### src/rtl/uart_rx_fifo_if.sv
// UART rx FIFO controller bus: receiver side, FCR/LSR host side, interrupts.
// master drives the controller inputs; slave is the controller itself.
interface uart_rx_fifo_if #(
  parameter int DEPTH = 16
);
  localparam int CW = $clog2(DEPTH + 1);

  logic          rx_enable;
  logic          fifo_en;
  logic          rx_flush;
  logic [1:0]    trig_sel;
  logic [3:0]    data_bits;
  logic          parity_en;
  logic          stop_bits;
  logic          sample_tick;
  logic          rx_valid;
  logic [7:0]    rx_data;
  logic          rx_pe;
  logic          rx_fe;
  logic          rx_en_out;
  logic          rd_strobe;
  logic          lsr_rd;
  logic [7:0]    rd_data;
  logic          lsr_dr;
  logic          lsr_oe;
  logic          lsr_pe;
  logic          lsr_fe;
  logic          lsr_fifo_err;
  logic          rda_int;
  logic          cto_int;
  logic [CW-1:0] count;

  modport master (
    output rx_enable, fifo_en, rx_flush,
    output trig_sel, data_bits, parity_en,
    output stop_bits, sample_tick,
    output rx_valid, rx_data, rx_pe, rx_fe,
    output rd_strobe, lsr_rd,
    input  rx_en_out, rd_data, lsr_dr,
    input  lsr_oe, lsr_pe, lsr_fe,
    input  lsr_fifo_err, rda_int, cto_int,
    input  count
  );

  modport slave (
    input  rx_enable, fifo_en, rx_flush,
    input  trig_sel, data_bits, parity_en,
    input  stop_bits, sample_tick,
    input  rx_valid, rx_data, rx_pe, rx_fe,
    input  rd_strobe, lsr_rd,
    output rx_en_out, rd_data, lsr_dr,
    output lsr_oe, lsr_pe, lsr_fe,
    output lsr_fifo_err, rda_int, cto_int,
    output count
  );
endinterface

### src/rtl/uart_rx_fifo_ctrl.sv
// 16550-style rx FIFO with LSR rx bits, RDA and character-timeout interrupts.
// Define UART_RX_TIMEOUT_EN to build the character-timeout counter.
module uart_rx_fifo_ctrl #(
  parameter int DEPTH    = 16,
  parameter int TO_CHARS = 4
) (
  input logic           clk,
  input logic           rst,
  uart_rx_fifo_if.slave bus
);
  localparam int AW = $clog2(DEPTH);
  localparam int CW = $clog2(DEPTH + 1);

  logic [9:0]    mem [DEPTH];
  logic [AW-1:0] wr_ptr;
  logic [AW-1:0] rd_ptr;
  logic [CW-1:0] cnt;
  logic [CW-1:0] err_cnt;
  logic [CW-1:0] cap;
  logic          oe;
  logic          en_q;
  logic          flush;
  logic          push;
  logic          pop;
  logic          full;
  logic          wr;
  logic          ovr;
  logic          dr;
  logic [9:0]    head;
  logic          head_err;
  logic          new_err;
  logic [4:0]    lvl;

  // A mode change is treated exactly like an FCR flush
  assign flush    = bus.rx_flush | (bus.fifo_en != en_q);
  assign cap      = bus.fifo_en ? CW'(DEPTH) : CW'(1);
  assign full     = cnt >= cap;
  assign dr       = cnt != '0;
  assign push     = bus.rx_valid & ~flush;
  assign pop      = bus.rd_strobe & dr & ~flush;
  assign wr       = push & (~full | pop);
  assign ovr      = push & full & ~pop;
  assign head     = mem[rd_ptr];
  assign head_err = |head[9:8];
  assign new_err  = bus.rx_pe | bus.rx_fe;

  always_ff @(posedge clk) begin
    if (rst) begin
      wr_ptr  <= '0;
      rd_ptr  <= '0;
      cnt     <= '0;
      err_cnt <= '0;
      oe      <= 1'b0;
      en_q    <= bus.fifo_en;
    end else if (flush) begin
      wr_ptr  <= '0;
      rd_ptr  <= '0;
      cnt     <= '0;
      err_cnt <= '0;
      oe      <= 1'b0;
      en_q    <= bus.fifo_en;
    end else begin
      if (wr) wr_ptr <= wr_ptr + AW'(1);
      if (pop) rd_ptr <= rd_ptr + AW'(1);
      cnt     <= cnt + CW'(wr) - CW'(pop);
      err_cnt <= err_cnt + CW'(wr & new_err)
                 - CW'(pop & head_err);
      if (ovr) oe <= 1'b1;
      else if (bus.lsr_rd) oe <= 1'b0;
    end
  end

  always_ff @(posedge clk) begin
    if (!rst && wr)
      mem[wr_ptr] <= {bus.rx_fe, bus.rx_pe, bus.rx_data};
  end

  always_comb begin
    lvl = 5'd1;
    if (bus.fifo_en) begin
      unique case (bus.trig_sel)
        2'b00:   lvl = 5'd1;
        2'b01:   lvl = 5'd4;
        2'b10:   lvl = 5'd8;
        default: lvl = 5'd14;
      endcase
    end
  end

  assign bus.rx_en_out    = bus.rx_enable & ~bus.rx_flush;
  assign bus.count        = cnt;
  assign bus.rd_data      = dr ? head[7:0] : 8'h00;
  assign bus.lsr_dr       = dr;
  assign bus.lsr_oe       = oe;
  assign bus.lsr_pe       = dr & head[8];
  assign bus.lsr_fe       = dr & head[9];
  assign bus.lsr_fifo_err = bus.fifo_en & (err_cnt != '0);
  assign bus.rda_int      = int'(cnt) >= int'(lvl);

`ifdef UART_RX_TIMEOUT_EN
  localparam int TW = $clog2(12 * 16 * TO_CHARS + 1);

  logic [3:0]    char_bits;
  logic [TW-1:0] to_limit;
  logic [TW-1:0] to_cnt;
  logic          to_clr;
  logic          cto;

  assign char_bits = 4'd1 + bus.data_bits
                     + {3'd0, bus.parity_en}
                     + (bus.stop_bits ? 4'd2 : 4'd1);
  assign to_limit  = TW'(char_bits) * TW'(16 * TO_CHARS);
  assign to_clr    = push | pop | flush | ~dr | ~bus.fifo_en;

  always_ff @(posedge clk) begin
    if (rst) begin
      to_cnt <= '0;
      cto    <= 1'b0;
    end else begin
      if (to_clr)
        to_cnt <= '0;
      else if (bus.sample_tick && to_cnt != to_limit)
        to_cnt <= to_cnt + TW'(1);
      // Set on the tick that brings the counter to the limit
      if (push | pop | flush)
        cto <= 1'b0;
      else if (bus.fifo_en && dr && bus.sample_tick
               && to_cnt == to_limit - TW'(1))
        cto <= 1'b1;
    end
  end

  assign bus.cto_int = cto;
`else
  logic unused_to;
  assign unused_to   = ^{bus.data_bits, bus.parity_en,
                         bus.stop_bits, bus.sample_tick};
  assign bus.cto_int = 1'b0;
`endif
endmodule

### src/flat_wrapper.sv
// flat-port wrapper written by rule: the top's interface ports become plain ports
module uart_rx_fifo_ctrl_flat 
#(
  parameter int DEPTH    = 16,
  parameter int TO_CHARS = 4
)
  (clk, rst, bus_rx_enable, bus_fifo_en, bus_rx_flush, bus_trig_sel, bus_data_bits, bus_parity_en, bus_stop_bits, bus_sample_tick, bus_rx_valid, bus_rx_data, bus_rx_pe, bus_rx_fe, bus_rd_strobe, bus_lsr_rd, bus_rx_en_out, bus_rd_data, bus_lsr_dr, bus_lsr_oe, bus_lsr_pe, bus_lsr_fe, bus_lsr_fifo_err, bus_rda_int, bus_cto_int, bus_count);
  uart_rx_fifo_if #(.DEPTH(DEPTH)) bus_i ();
  input logic clk;
  input logic rst;
  input wire logic [$bits(bus_i.rx_enable)-1:0] bus_rx_enable;
  input wire logic [$bits(bus_i.fifo_en)-1:0] bus_fifo_en;
  input wire logic [$bits(bus_i.rx_flush)-1:0] bus_rx_flush;
  input wire logic [$bits(bus_i.trig_sel)-1:0] bus_trig_sel;
  input wire logic [$bits(bus_i.data_bits)-1:0] bus_data_bits;
  input wire logic [$bits(bus_i.parity_en)-1:0] bus_parity_en;
  input wire logic [$bits(bus_i.stop_bits)-1:0] bus_stop_bits;
  input wire logic [$bits(bus_i.sample_tick)-1:0] bus_sample_tick;
  input wire logic [$bits(bus_i.rx_valid)-1:0] bus_rx_valid;
  input wire logic [$bits(bus_i.rx_data)-1:0] bus_rx_data;
  input wire logic [$bits(bus_i.rx_pe)-1:0] bus_rx_pe;
  input wire logic [$bits(bus_i.rx_fe)-1:0] bus_rx_fe;
  input wire logic [$bits(bus_i.rd_strobe)-1:0] bus_rd_strobe;
  input wire logic [$bits(bus_i.lsr_rd)-1:0] bus_lsr_rd;
  output wire logic [$bits(bus_i.rx_en_out)-1:0] bus_rx_en_out;
  output wire logic [$bits(bus_i.rd_data)-1:0] bus_rd_data;
  output wire logic [$bits(bus_i.lsr_dr)-1:0] bus_lsr_dr;
  output wire logic [$bits(bus_i.lsr_oe)-1:0] bus_lsr_oe;
  output wire logic [$bits(bus_i.lsr_pe)-1:0] bus_lsr_pe;
  output wire logic [$bits(bus_i.lsr_fe)-1:0] bus_lsr_fe;
  output wire logic [$bits(bus_i.lsr_fifo_err)-1:0] bus_lsr_fifo_err;
  output wire logic [$bits(bus_i.rda_int)-1:0] bus_rda_int;
  output wire logic [$bits(bus_i.cto_int)-1:0] bus_cto_int;
  output wire logic [$bits(bus_i.count)-1:0] bus_count;
  assign bus_i.rx_enable = bus_rx_enable;
  assign bus_i.fifo_en = bus_fifo_en;
  assign bus_i.rx_flush = bus_rx_flush;
  assign bus_i.trig_sel = bus_trig_sel;
  assign bus_i.data_bits = bus_data_bits;
  assign bus_i.parity_en = bus_parity_en;
  assign bus_i.stop_bits = bus_stop_bits;
  assign bus_i.sample_tick = bus_sample_tick;
  assign bus_i.rx_valid = bus_rx_valid;
  assign bus_i.rx_data = bus_rx_data;
  assign bus_i.rx_pe = bus_rx_pe;
  assign bus_i.rx_fe = bus_rx_fe;
  assign bus_i.rd_strobe = bus_rd_strobe;
  assign bus_i.lsr_rd = bus_lsr_rd;
  assign bus_rx_en_out = bus_i.rx_en_out;
  assign bus_rd_data = bus_i.rd_data;
  assign bus_lsr_dr = bus_i.lsr_dr;
  assign bus_lsr_oe = bus_i.lsr_oe;
  assign bus_lsr_pe = bus_i.lsr_pe;
  assign bus_lsr_fe = bus_i.lsr_fe;
  assign bus_lsr_fifo_err = bus_i.lsr_fifo_err;
  assign bus_rda_int = bus_i.rda_int;
  assign bus_cto_int = bus_i.cto_int;
  assign bus_count = bus_i.count;
  uart_rx_fifo_ctrl #(.DEPTH(DEPTH), .TO_CHARS(TO_CHARS)) u_core (.clk(clk), .rst(rst), .bus(bus_i));
endmodule
### config.mk
export PLATFORM = asap7
export DESIGN_NAME = uart_rx_fifo_ctrl_flat
export DESIGN_NICKNAME = d
export VERILOG_FILES = /design/src/rtl/uart_rx_fifo_if.sv /design/src/rtl/uart_rx_fifo_ctrl.sv /design/src/flat_wrapper.sv
export SDC_FILE = /design/constraint.sdc
export NUM_CORES = 1
export LEC_CHECK = 0
export ABC_AREA = 1
export BUFFER_PORTS_ARGS = -buffer_cell BUFx2_ASAP7_75t_R
export CORE_ASPECT_RATIO = 0.8
export CORE_UTILIZATION = 31
export CORNER = TC
export DETAILED_ROUTE_END_ITERATION = 7
export GPL_ROUTABILITY_DRIVEN = 0
export GPL_TIMING_DRIVEN = 0
export HOLD_SLACK_MARGIN = 12.0
export PLACE_DENSITY_LB_ADDON = 0.08
export SLEW_MARGIN = 10
export SYNTH_ARGS = -nofsm -noshare
export SYNTH_HDL_FRONTEND = slang
export SYNTH_SLANG_ARGS = --single-unit
### constraint.sdc
# times in ps, capacitances in fF
create_clock -name clk -period 530 [get_ports clk]
set_clock_uncertainty 10 [all_clocks]
set_input_delay 53 -clock clk [delete_from_list [all_inputs] [get_ports clk]]
set_output_delay 53 -clock clk [all_outputs]
set_load 0.5 [all_outputs]
**Word level (Yosys, flattened, before mapping)**

Memory sizes are Yosys's and may differ from the RTL's. A register that Yosys moved wholly into a read port is not among the register bits.
Index checks and enable logic that the tools add are counted.

- Add/subtract/negate cells: 6
- Multipliers: 0
- Div/mod/pow operators: 0
- Magnitude comparators: 2
- Eq/ne operators: 3
- Shift-type cells: 0
- Mux-type cells: 12
- Bitwise operators: 19
- Reduce and logical (&&, ||, !) cells: 9

Operator list:

| kind | count |
|---|---|
| $and A1 B1 Y1 | 12 |
| $pmux W4 S3 | 1 |
| $ge A5 B5 Y1 | 2 |
| $mux W5 | 2 |
| $reduce_bool A5 Y1 | 2 |
| $add A4 B1 Y4 const B | 2 |
| $mux W4 | 2 |
| $mux W8 | 1 |
| $mux W1 | 6 |
| $add A5 B1 Y5 | 1 |
| $add A5 B5 Y5 | 1 |
| $sub A5 B1 Y5 | 1 |
| $sub A5 B5 Y5 | 1 |
| $not A1 Y1 | 4 |
| $reduce_bool A2 Y1 | 2 |
| $reduce_or A2 Y1 | 2 |
| $or A1 B1 Y1 | 3 |
| $eq A2 B1 Y1 const B | 1 |
| $eq A2 B2 Y1 const B | 1 |
| $logic_not A2 Y1 | 1 |
| $logic_and A1 B1 Y1 | 1 |
| $logic_not A1 Y1 | 1 |
| $ne A1 B1 Y1 | 1 |

- Register bits after elaboration: 20
- Bits in latches: 0
- Bits in writable memories: 160
- Memory bits (read-only): 0
- Memories: 1

Memories:

| name | words | bits a word | rd ports | clocked after memory_dff | write ports | RTL line | text |
|---|---|---|---|---|---|---|---|
| u_core.mem | 16 | 10 | 1 | 1 | 1 | uart_rx_fifo_ctrl.sv:14 | `logic [9:0] mem [DEPTH];` |

**Depth between registers and ports, before layout**

Gate-level depths: netlist of the first run.

- Depth in word-level cells: 9
- Gate-level depth with buffers: 17
- Depth with buffers taken out: 15

**Worst setup path after synthesis of the first run**

OpenSTA, ideal clock, no wires.

- Path type: register -> register
- From: register with a tool-made name
- To: register u_core.err_cnt[4]
- Library setup time: 21.0 ps
- Arrival time: 399.0 ps
- Setup slack: 100.1 ps
- Cell stages (with the launch flop): 18
- Clock period less this slack: 429.9 ps
- Cells stage by stage: DFFHQNx1 > BUFx2 > INVx1 > BUFx3 > AOI21x1 > AOI21x1 > OAI21x1 > NAND2x1 > NAND2x1 > OAI21x1 > NAND2x1 > AOI21x1 > FAx1 > OR3x1 > INVx1 > OA22x2 > XOR2x2 > NOR2x1

RTL lines:

| item | RTL line | text |
|---|---|---|
| end signal, assigned | uart_rx_fifo_ctrl.sv:66 | `err_cnt <= err_cnt + CW'(wr & new_err)` |
| end, declared | uart_rx_fifo_ctrl.sv:18 | `logic [CW-1:0] err_cnt;` |

==> impl_metrics.yaml, run 1 <==
run_status:
  outcome: "completed"
floorplanning:
  dieHeight_um: 20.2
  fp.dieW_um: 24.7
  ios: 48
  dieArea_um2: 499
  core_um2: 410
  start_util: 0.312
  rows: 67
final_layout:
  diodes: 0
  nNetsFinal: 1117
  regArea_um2: 53.7
  fin_util: 0.353
  fillers: 1986
  drive_gt1_frac: 0.200
  syn2layout_area_growth_pct: 13.1
  multiInputGateArea_um2: 64.2
clocking:
  cts.sinks: 184
  numCtsBuffers: 17
  path_clk_slew_ps: 15
  postCtsSetupBuffers: 0
  root_buffer: "BUFx8"
  insertion_delay_ps: 83
  hold_buffers: 27
  cts_tree: "built"
  cts_max_level: 4
  cts_buffer_depth: 2
  cts.repair.resized: 0
worst_setup_path:
  regToRegSetupSlack_ps: 67
  crit_arrival_ps: 447
  critPathRequiredTime_ps: 467
  crit_path_cell_trace: "BUFx2 > INVx1 > BUFx3 > BUFx2 > BUFx2 > AO21x1 > AO21x1 > AO21x1 > AO21x1 > AOI21x1 > BUFx2"
  end_kind: "primary output"
  path_class: "reg2out"
  path_buf_inv: 6
  cp_slowest_stage_delay_ps: 49
  cpLargestDelayFamily: "buffers and inverters"
  crit_fanout: 10
  cp_slowest_cell: "DFFHQNx1"
  start_kind: "flop"
  r2r_cells: 17
  r2r-end: "u_core.err_cnt[4]$_SDFF_PP0_"
global_route:
  overflow: 0
  grt_max_degree: 17
  gr-usage-all-layers: 0.0828
  grt_first_pass_wirelength_um: 4880
  grt_pass1_vias: 7839
synthesis:
  avgSynthCellArea_um2: 0.126
  synthArstFlopShare: 0
  ys_seq_area_frac: 0.419
  ys_types: 28
  synth_top_cell_area_share: 0.419
  synth_commonest_cells: "AO21x1 (288), DFFHQNx1 (184), NOR2x1 (176)"
  synth.area.top_cells: "DFFHQNx1 (42%), AO21x1 (20%), NOR2x1 (12%), AOI21x1 (6.9%), BUFx2 (3.6%)"
  yosys.cell_count.top_type: "AO21x1"
  synth_area_um2: 128
  synth_warnings: 1
  synth_cells: 1012
  yosys.area.top_type: "DFFHQNx1"
  synth_nets: 1041
  yosys_most_used_dff: "DFFHQNx1"
  ys_ff_latch: 184
worst_hold_path:
  hp-class: "in2reg"
  hp-start: "bus_rx_data[1]"
  whs_path_depth: 4
  min_to: "u_core.mem[11][1]$_DFFE_PP_"
detailed_routing:
  finalWirelength_um: 3360
  post_drt_wl_per_cell_um: 2.72
  via_per_inst: 7.13
  m3_length_um: 1360
  detail-route-antenna-nets: 0
  drc: 0
  dr.pass1.iters: 4
  drtIter0Drc: 151
  wl_m2_um: 1780
  wl_m4_um: 153
  via_count: 8800
placed_design:
  io_buffer_count: 29
  dpl.hpwl_um: 2440
timing:
  worstMarginPinSlew_ps: 88.7
  finalHoldViolCount: 0
  rsz0062_at_grt: "false"
  slew_viol_final: 0
  fin_crit_sh: 0.963
  setup_tns_ps: 0
  max_freq_mhz: 1960
  fin_crit_ps: 510
  slew_headroom: 0.723
  setup_viol: 0
power:
  total_power_w: 0.00101
  peakVddDrop_uv: 2370
  power.leakage_nw: 145
  power.density_mw_per_mm2: 7000
job:
  cap_violations: 0
==> layout by cell type, fill, tap and decap left out, types with 5 or more instances in the layout <==
cell / synthesis / layout
AND2x2: 14 / 14
AND3x1: 12 / 12
AO21x1: 288 / 288
AO21x2: 8 / 8
AOI21x1: 76 / 76
BUFx16f: 0 / 16
BUFx2: 64 / 122
BUFx3: 13 / 13
BUFx6f: 12 / 12
DFFHQNx1: 184 / 184
INVx1: 56 / 56
NAND2x1: 39 / 39
NOR2x1: 176 / 176
OA21x2: 8 / 8
OAI21x1: 32 / 32
OR3x1: 9 / 9
XOR2x2: 5 / 5
==> worst min-delay path: cells and delay by family <==
family | cells | cell delay [ps]
buf+inv | 2 | 44
compound gates | 1 | 9
simple gates | 1 | 15
==> logic make-up after synthesis <==
family,count (synthesis),synth area share
adder cells (fa/ha/maj),2,0.00319
other,1,0.000342
AO/OA/AOI/OAI,417,0.314
flip-flops,184,0.419
XOR/XNOR,5,0.00627
buffers and inverters,146,0.0786
AND/OR/NAND/NOR,257,0.178
==> worst max path at each step <==
| stage | end | depth (start not counted) | slack (ps) |
|---|---|---|---|
| 3_3_place_gp | u_core.err_cnt[4]$_SDFF_PP0_ | 17 | 51 |
| 4_1_cts | bus_rd_data[2] | 11 | 17 |
| 5_1_grt | bus_rd_data[2] | 11 | 0.03 |
| 2_1_floorplan | u_core.err_cnt[4]$_SDFF_PP0_ | 17 | 100 |
| 6_report | bus_rd_data[2] | 11 | 20 |
| 3_5_place_dp | u_core.err_cnt[4]$_SDFF_PP0_ | 17 | 53 |
==> layer usage <==
layer	global-route usage	part of all wire	vias to the layer above
M1	-	-	3498
M2	0.235	0.53	4948
M3	0.135	0.41	287
M4	0.0193	0.046	65
M5	0.0180	0.017	2
M6	0	0	0
M7	0	0	-
==> registers in the layout, summed over array words and instances, names as in the netlist, named ones only <==
name	cells
u_core.rd_ptr	4
u_core.bus.count	5
u_core.err_cnt	5
u_core.mem	160
u_core.bus.lsr_oe	1
u_core.en_q	1
u_core.wr_ptr	4
==> per-stage QoR <==
step / hold WS, ps / instance area (µm²) / setup WS [ps] / instances
after floorplan: 40.5 / 128 / 100 / 1012
after global placement: 41.6 / 134 / 50.8 / 1175
after detailed placement: 42.2 / 134 / 52.7 / 1175
after CTS: 12.2 / 145 / 17.4 / 1234
after global routing: 13.0 / 145 / 0.0346 / 1235
final: 14.0 / 145 / 19.7 / 1235
==> power breakdown <==
part           internal [W]  leakage (nW)  switching, W  total (W)
registers          0.000431          39.7    0.00000949   0.000440
logic             0.0000385          92.5     0.0000360  0.0000747
clock network      0.000314          12.8      0.000185   0.000498
total              0.000783           145      0.000230    0.00101
==> area by class of cell <==
class                   instances  share of cell area
multi-input cells             681               0.444
flip-flops and latches        184               0.371
clock buffers                  26              0.0527
plain buffers                  89              0.0522
repair buffers                 57              0.0287
well taps                     134              0.0270
inverters                      57              0.0173
clock inverters                 6             0.00736
tie cells                       1            0.000302
No activity file was read; power rests on OpenSTA's default activity.
==> inputs of run 2 (changes only) <==
Clock period 530 ps to 470 ps, I/O delays scaled along.
==> impl_metrics.yaml, run 2 (synthesis gave the netlist of run 1 again) <==
run_status:
  outcome: "completed"
detailed_routing:
  via_count: 8889
  post_drt_wl_per_cell_um: 2.75
  drtIter0Drc: 161
  finalWirelength_um: 3400
  dr.pass1.iters: 4
  via_per_inst: 7.17
  drc: 0
  detail-route-antenna-nets: 0
timing:
  max_freq_mhz: 2220
  setup_viol: 0
  fin_crit_ps: 450
  finalHoldViolCount: 0
  worstMarginPinSlew_ps: 89.0
  setup_slack_ps: 20.4
  fin_crit_sh: 0.957
  slew_viol_final: 0
  rsz0062_at_grt: "false"
  slew_headroom: 0.722
placed_design:
  dpl.hpwl_um: 2440
  place_area_um2: 134
  dp_slack_ps: -1.27
  dp_cells: 1175
  io_buffer_count: 29
final_layout:
  syn2layout_area_growth_pct: 13.6
  top_register: "u_core.mem"
  diodes: 0
  drive_gt1_frac: 0.205
  fillers: 1985
  nNetsFinal: 1121
  stdcell_area_um2: 145
  largest_reg_flops: 160
  fin_cells: 1239
  fin_util: 0.354
  mostFrequentLayoutCells: "AO21x1 (288), DFFHQNx1 (184), NOR2x1 (175)"
  layout_commonest_cell: "AO21x1"
clocking:
  cts_tree: "built"
  cts_max_level: 4
  numCtsBuffers: 17
  path_clk_slew_ps: 16
  cts_buffer_depth: 2
  cts.sinks: 184
  insertion_delay_ps: 83
  root_buffer: "BUFx8"
floorplanning:
  dieArea_um2: 499
  start_util: 0.312
  ios: 48
  rows: 67
  dieHeight_um: 20.2
  core_um2: 410
  fp.dieW_um: 24.7
power:
  switching_share: 0.228
  power.leakage_nw: 146
  peakVddDrop_uv: 2670
  p_sw_w: 0.000261
  p_seq_frac: 0.434
  pwr-share-comb: 0.075
  p_clk_frac: 0.492
  p_int_w: 0.000883
  power.density_mw_per_mm2: 7870
worst_setup_path:
  crit_fanout: 10
  path_class: "reg2out"
  start_kind: "flop"
  r2r-end: "u_core.err_cnt[4]$_SDFF_PP0_"
  crit_arrival_ps: 393
  regToRegSetupSlack_ps: 25
  r2r_cells: 17
  critPathRequiredTime_ps: 413
  end_kind: "primary output"
worst_hold_path:
  min_to: "u_core.mem[9][0]$_DFFE_PP_"
  hp-class: "in2reg"
  hp-start: "bus_rx_data[0]"
  whs_path_depth: 4
global_route:
  grt_max_degree: 17
  grt_first_pass_wirelength_um: 4930
  overflow: 0
  grt_pass1_vias: 7837
  gr-usage-all-layers: 0.0836
job:
  cap_violations: 0
==> run 2: changes by cell type in the layout (fill, tap and decap cells not counted), sizes merged <==
cell / delta
BUF: +4
==> run 2: metal layers <==
metal | routed length, µm | global-route usage
M2 | 1810 | 0.239
M3 | 1380 | 0.136
M4 | 158 | 0.0184
M5 | 58 | 0.0179
M6 | 0 | 0
M7 | 0 | 0
==> run 2: area by class of cell <==
| cell class | instances | area, µm² | share of cell area |
|---|---|---|---|
| clock inverter | 6 | 1.06 | 0.00732 |
| clock buffer | 26 | 7.63 | 0.0525 |
| sequential | 184 | 53.7 | 0.369 |
| buffer | 88 | 7.79 | 0.0536 |
| inverter | 57 | 2.52 | 0.0174 |
| tie | 1 | 0.0437 | 0.000301 |
| tap | 134 | 3.91 | 0.0269 |
| timing repair buffer | 62 | 4.52 | 0.0311 |
| multi-input combinational | 681 | 64.3 | 0.442 |
==> run 2: what timing repair did <==
action / 4_1_cts / 5_1_grt
setup buffers: 0 / 0
resized for setup: 11 / 7
endpoints found under the hold margin: 65 / 1
hold buffers: 32 / 1
endpoints found under the setup margin: 8 / 9
==> run 2: stage by stage <==
step	hold slack, ps	total power (W)	setup TNS [ps]
after floorplan	40.5	0.000576	0
after global placement	41.6	0.000591	-3.17
after detailed placement	42.2	0.000590	-1.27
after CTS	12.1	0.00115	0
after global routing	12.3	0.00117	0
final	17.2	0.00114	0
==> run 2: critical path: stages (launching register included) <==
cell,delay [ps]
DFFHQNx1,49
BUFx3,27
BUFx4f,29
BUFx4f,29
BUFx3,30
AO21x1,25
AO21x1,29
AO21x1,24
AO21x1,22
AOI21x1,15
BUFx2,23
==> run 2: power by group through the flow <==
stage | Combinational, W | Clock (W) | Sequential [W]
floorplan | 0.0000676 | 0 | 0.000508
global placement | 0.0000805 | 0 | 0.000510
detailed placement | 0.0000805 | 0 | 0.000510
CTS | 0.0000855 | 0.000569 | 0.000497
global route | 0.0000896 | 0.000584 | 0.000496
finish | 0.0000854 | 0.000563 | 0.000496
==> run 2: how the worst max path moves through the flow <==
stage | startpoint | end | cells after the start
global route | flop | u_core.err_cnt[4]$_SDFF_PP0_ | 16
detailed placement | bus_fifo_en | u_core.err_cnt[4]$_SDFF_PP0_ | 17
floorplan | flop | u_core.err_cnt[4]$_SDFF_PP0_ | 17
CTS | flop | bus_rd_data[2] | 10
finish | flop | bus_rd_data[6] | 10
global placement | bus_fifo_en | u_core.err_cnt[4]$_SDFF_PP0_ | 17
==> inputs of run 3 (changes only) <==
Settings changed: CORE_UTILIZATION 31 to 59.
==> impl_metrics.yaml, run 3 (synthesis gave the netlist of run 1 again) <==
run_status:
  outcome: "completed"
worst_setup_path:
  crit_arrival_ps: 403
  r2r_start: "u_core.en_q$_DFFE_PP_"
  end_kind: "primary output"
  critPathRequiredTime_ps: 413
  critPathCapture: "bus_rd_data[2]"
  path_class: "reg2out"
  r2r_cells: 16
  r2r-end: "u_core.err_cnt[4]$_SDFF_PP0_"
  regToRegSetupSlack_ps: 17
  start_kind: "flop"
  crit_fanout: 10
clocking:
  insertion_delay_ps: 90
  postCtsSetupBuffers: 0
  path_clk_slew_ps: 23
  cts.sinks: 184
  cts_buffer_depth: 2
  numCtsBuffers: 17
  cts_max_level: 4
  root_buffer: "BUFx4"
  cts_tree: "built"
timing:
  max_freq_mhz: 2180
  fin_crit_ps: 460
  rsz0062_at_grt: "true"
  slew_headroom: 0.723
  finalHoldViolCount: 0
  worstMarginPinSlew_ps: 88.8
  slew_viol_final: 0
  fin_crit_sh: 0.978
  setup_tns_ps: 0
  hold_ws_ps: 13.9
  setup_viol: 0
floorplanning:
  dieHeight_um: 15.2
  fp.dieW_um: 18.5
  core_um2: 213
  rows: 48
  ios: 48
  dieArea_um2: 280
  start_util: 0.601
placed_design:
  io_buffer_count: 29
  dp_cells: 1137
  dpl.hpwl_um: 2020
  place_area_um2: 133
detailed_routing:
  via_per_inst: 7.59
  dr.pass1.iters: 3
  post_drt_wl_per_cell_um: 2.35
  finalWirelength_um: 2820
  via_count: 9088
  detail-route-antenna-nets: 0
  drc: 0
  drtIter0Drc: 191
final_layout:
  drive_gt1_frac: 0.203
  nNetsFinal: 1118
  layout_commonest_cell: "AO21x1"
  fin_cells: 1198
  syn2layout_area_growth_pct: 11.5
  fillers: 1122
  largest_reg_flops: 160
  mostFrequentLayoutCells: "AO21x1 (288), DFFHQNx1 (184), NOR2x1 (175)"
  top_register: "u_core.mem"
  diodes: 0
  stdcell_area_um2: 143
  fin_util: 0.670
global_route:
  grt_max_degree: 21
  overflow: 0
  gr-usage-all-layers: 0.124
  grt_first_pass_wirelength_um: 4310
  grt_pass1_vias: 7923
worst_hold_path:
  hp-class: "in2reg"
power:
  peakVddDrop_uv: 4390
  power.leakage_nw: 141
  power.density_mw_per_mm2: 6840
job:
  cap_violations: 0
## run 3: changes by cell type in the layout (fill, tap and decap cells not counted), moves of 3 or more
cell,change
CKINVDCx8,+4
BUFx2,-4
BUFx24,-3
BUFx10,+13
BUFx16f,-16
INVx6,+3
## run 3: routing by layer
layer / up-vias / track usage / wire (µm) / share of wire
M7: - / 0 / 0 / 0
M6: 0 / 0 / 0 / 0
M5: 0 / 0.0243 / 43 / 0.015
M4: 48 / 0.0392 / 384 / 0.14
M3: 539 / 0.207 / 1170 / 0.42
M2: 5002 / 0.339 / 1220 / 0.43
M1: 3499 / - / - / -
## run 3: repair_timing
item | CTS | global route
hold endpoints to repair | 66 | 0
endpoints found under the setup margin | 8 | 9
hold buffers | 30 | 0
gates resized for setup | 12 | 7
## run 3: how the worst min path moves through the flow
stage,startpoint,end,slack [ps],cells past startpoint
floorplan,u_core.mem[3][0]$_DFFE_PP_,u_core.mem[3][0]$_DFFE_PP_,41,1
global placement,u_core.mem[3][4]$_DFFE_PP_,u_core.mem[3][4]$_DFFE_PP_,42,1
detailed placement,u_core.mem[3][4]$_DFFE_PP_,u_core.mem[3][4]$_DFFE_PP_,42,1
CTS,bus_rx_data[6],u_core.mem[11][6]$_DFFE_PP_,13,5
global route,bus_rx_data[6],u_core.mem[6][6]$_DFFE_PP_,13,5
finish,bus_rx_data[6],u_core.mem[6][6]$_DFFE_PP_,14,5
## run 3: critical path: stages (launching register included)
cell      delay [ps]
DFFHQNx1          51
BUFx3             28
BUFx4f            30
BUFx4f            29
BUFx3             30
AO21x1            25
AO21x1            27
AO21x1            23
AO21x1            23
AOI21x1           16
BUFx2             24
## run 3: cell type report
type,count,area (µm²),area share
Inverter,57,2.54,0.0178
Multi-Input combinational cell,681,64.3,0.451
Tie cell,1,0.0437,0.000307
Sequential cell,184,53.7,0.376
Clock buffer,18,3.57,0.0250
Buffer,88,7.79,0.0546
Clock inverter,14,3.66,0.0257
Tap cell,96,2.80,0.0196
Timing Repair Buffer,59,4.30,0.0302
## run 3: per-stage QoR
| step | power [W] | setup WS (ps) |
|---|---|---|
| after floorplan | 0.000576 | 40.1 |
| after global placement | 0.000587 | 6.44 |
| after detailed placement | 0.000588 | 2.30 |
| after CTS | 0.000975 | 5.27 |
| after global routing | 0.000992 | -0.491 |
| final | 0.000975 | 10.2 |
## run 3: power breakdown
| part | internal (W) | leakage (nW) | switching (W) |
|---|---|---|---|
| clock network | 0.000185 | 7.96 | 0.000215 |
| registers | 0.000482 | 39.7 | 0.0000108 |
| logic | 0.0000436 | 93.8 | 0.0000398 |
| total | 0.000710 | 141 | 0.000265 |
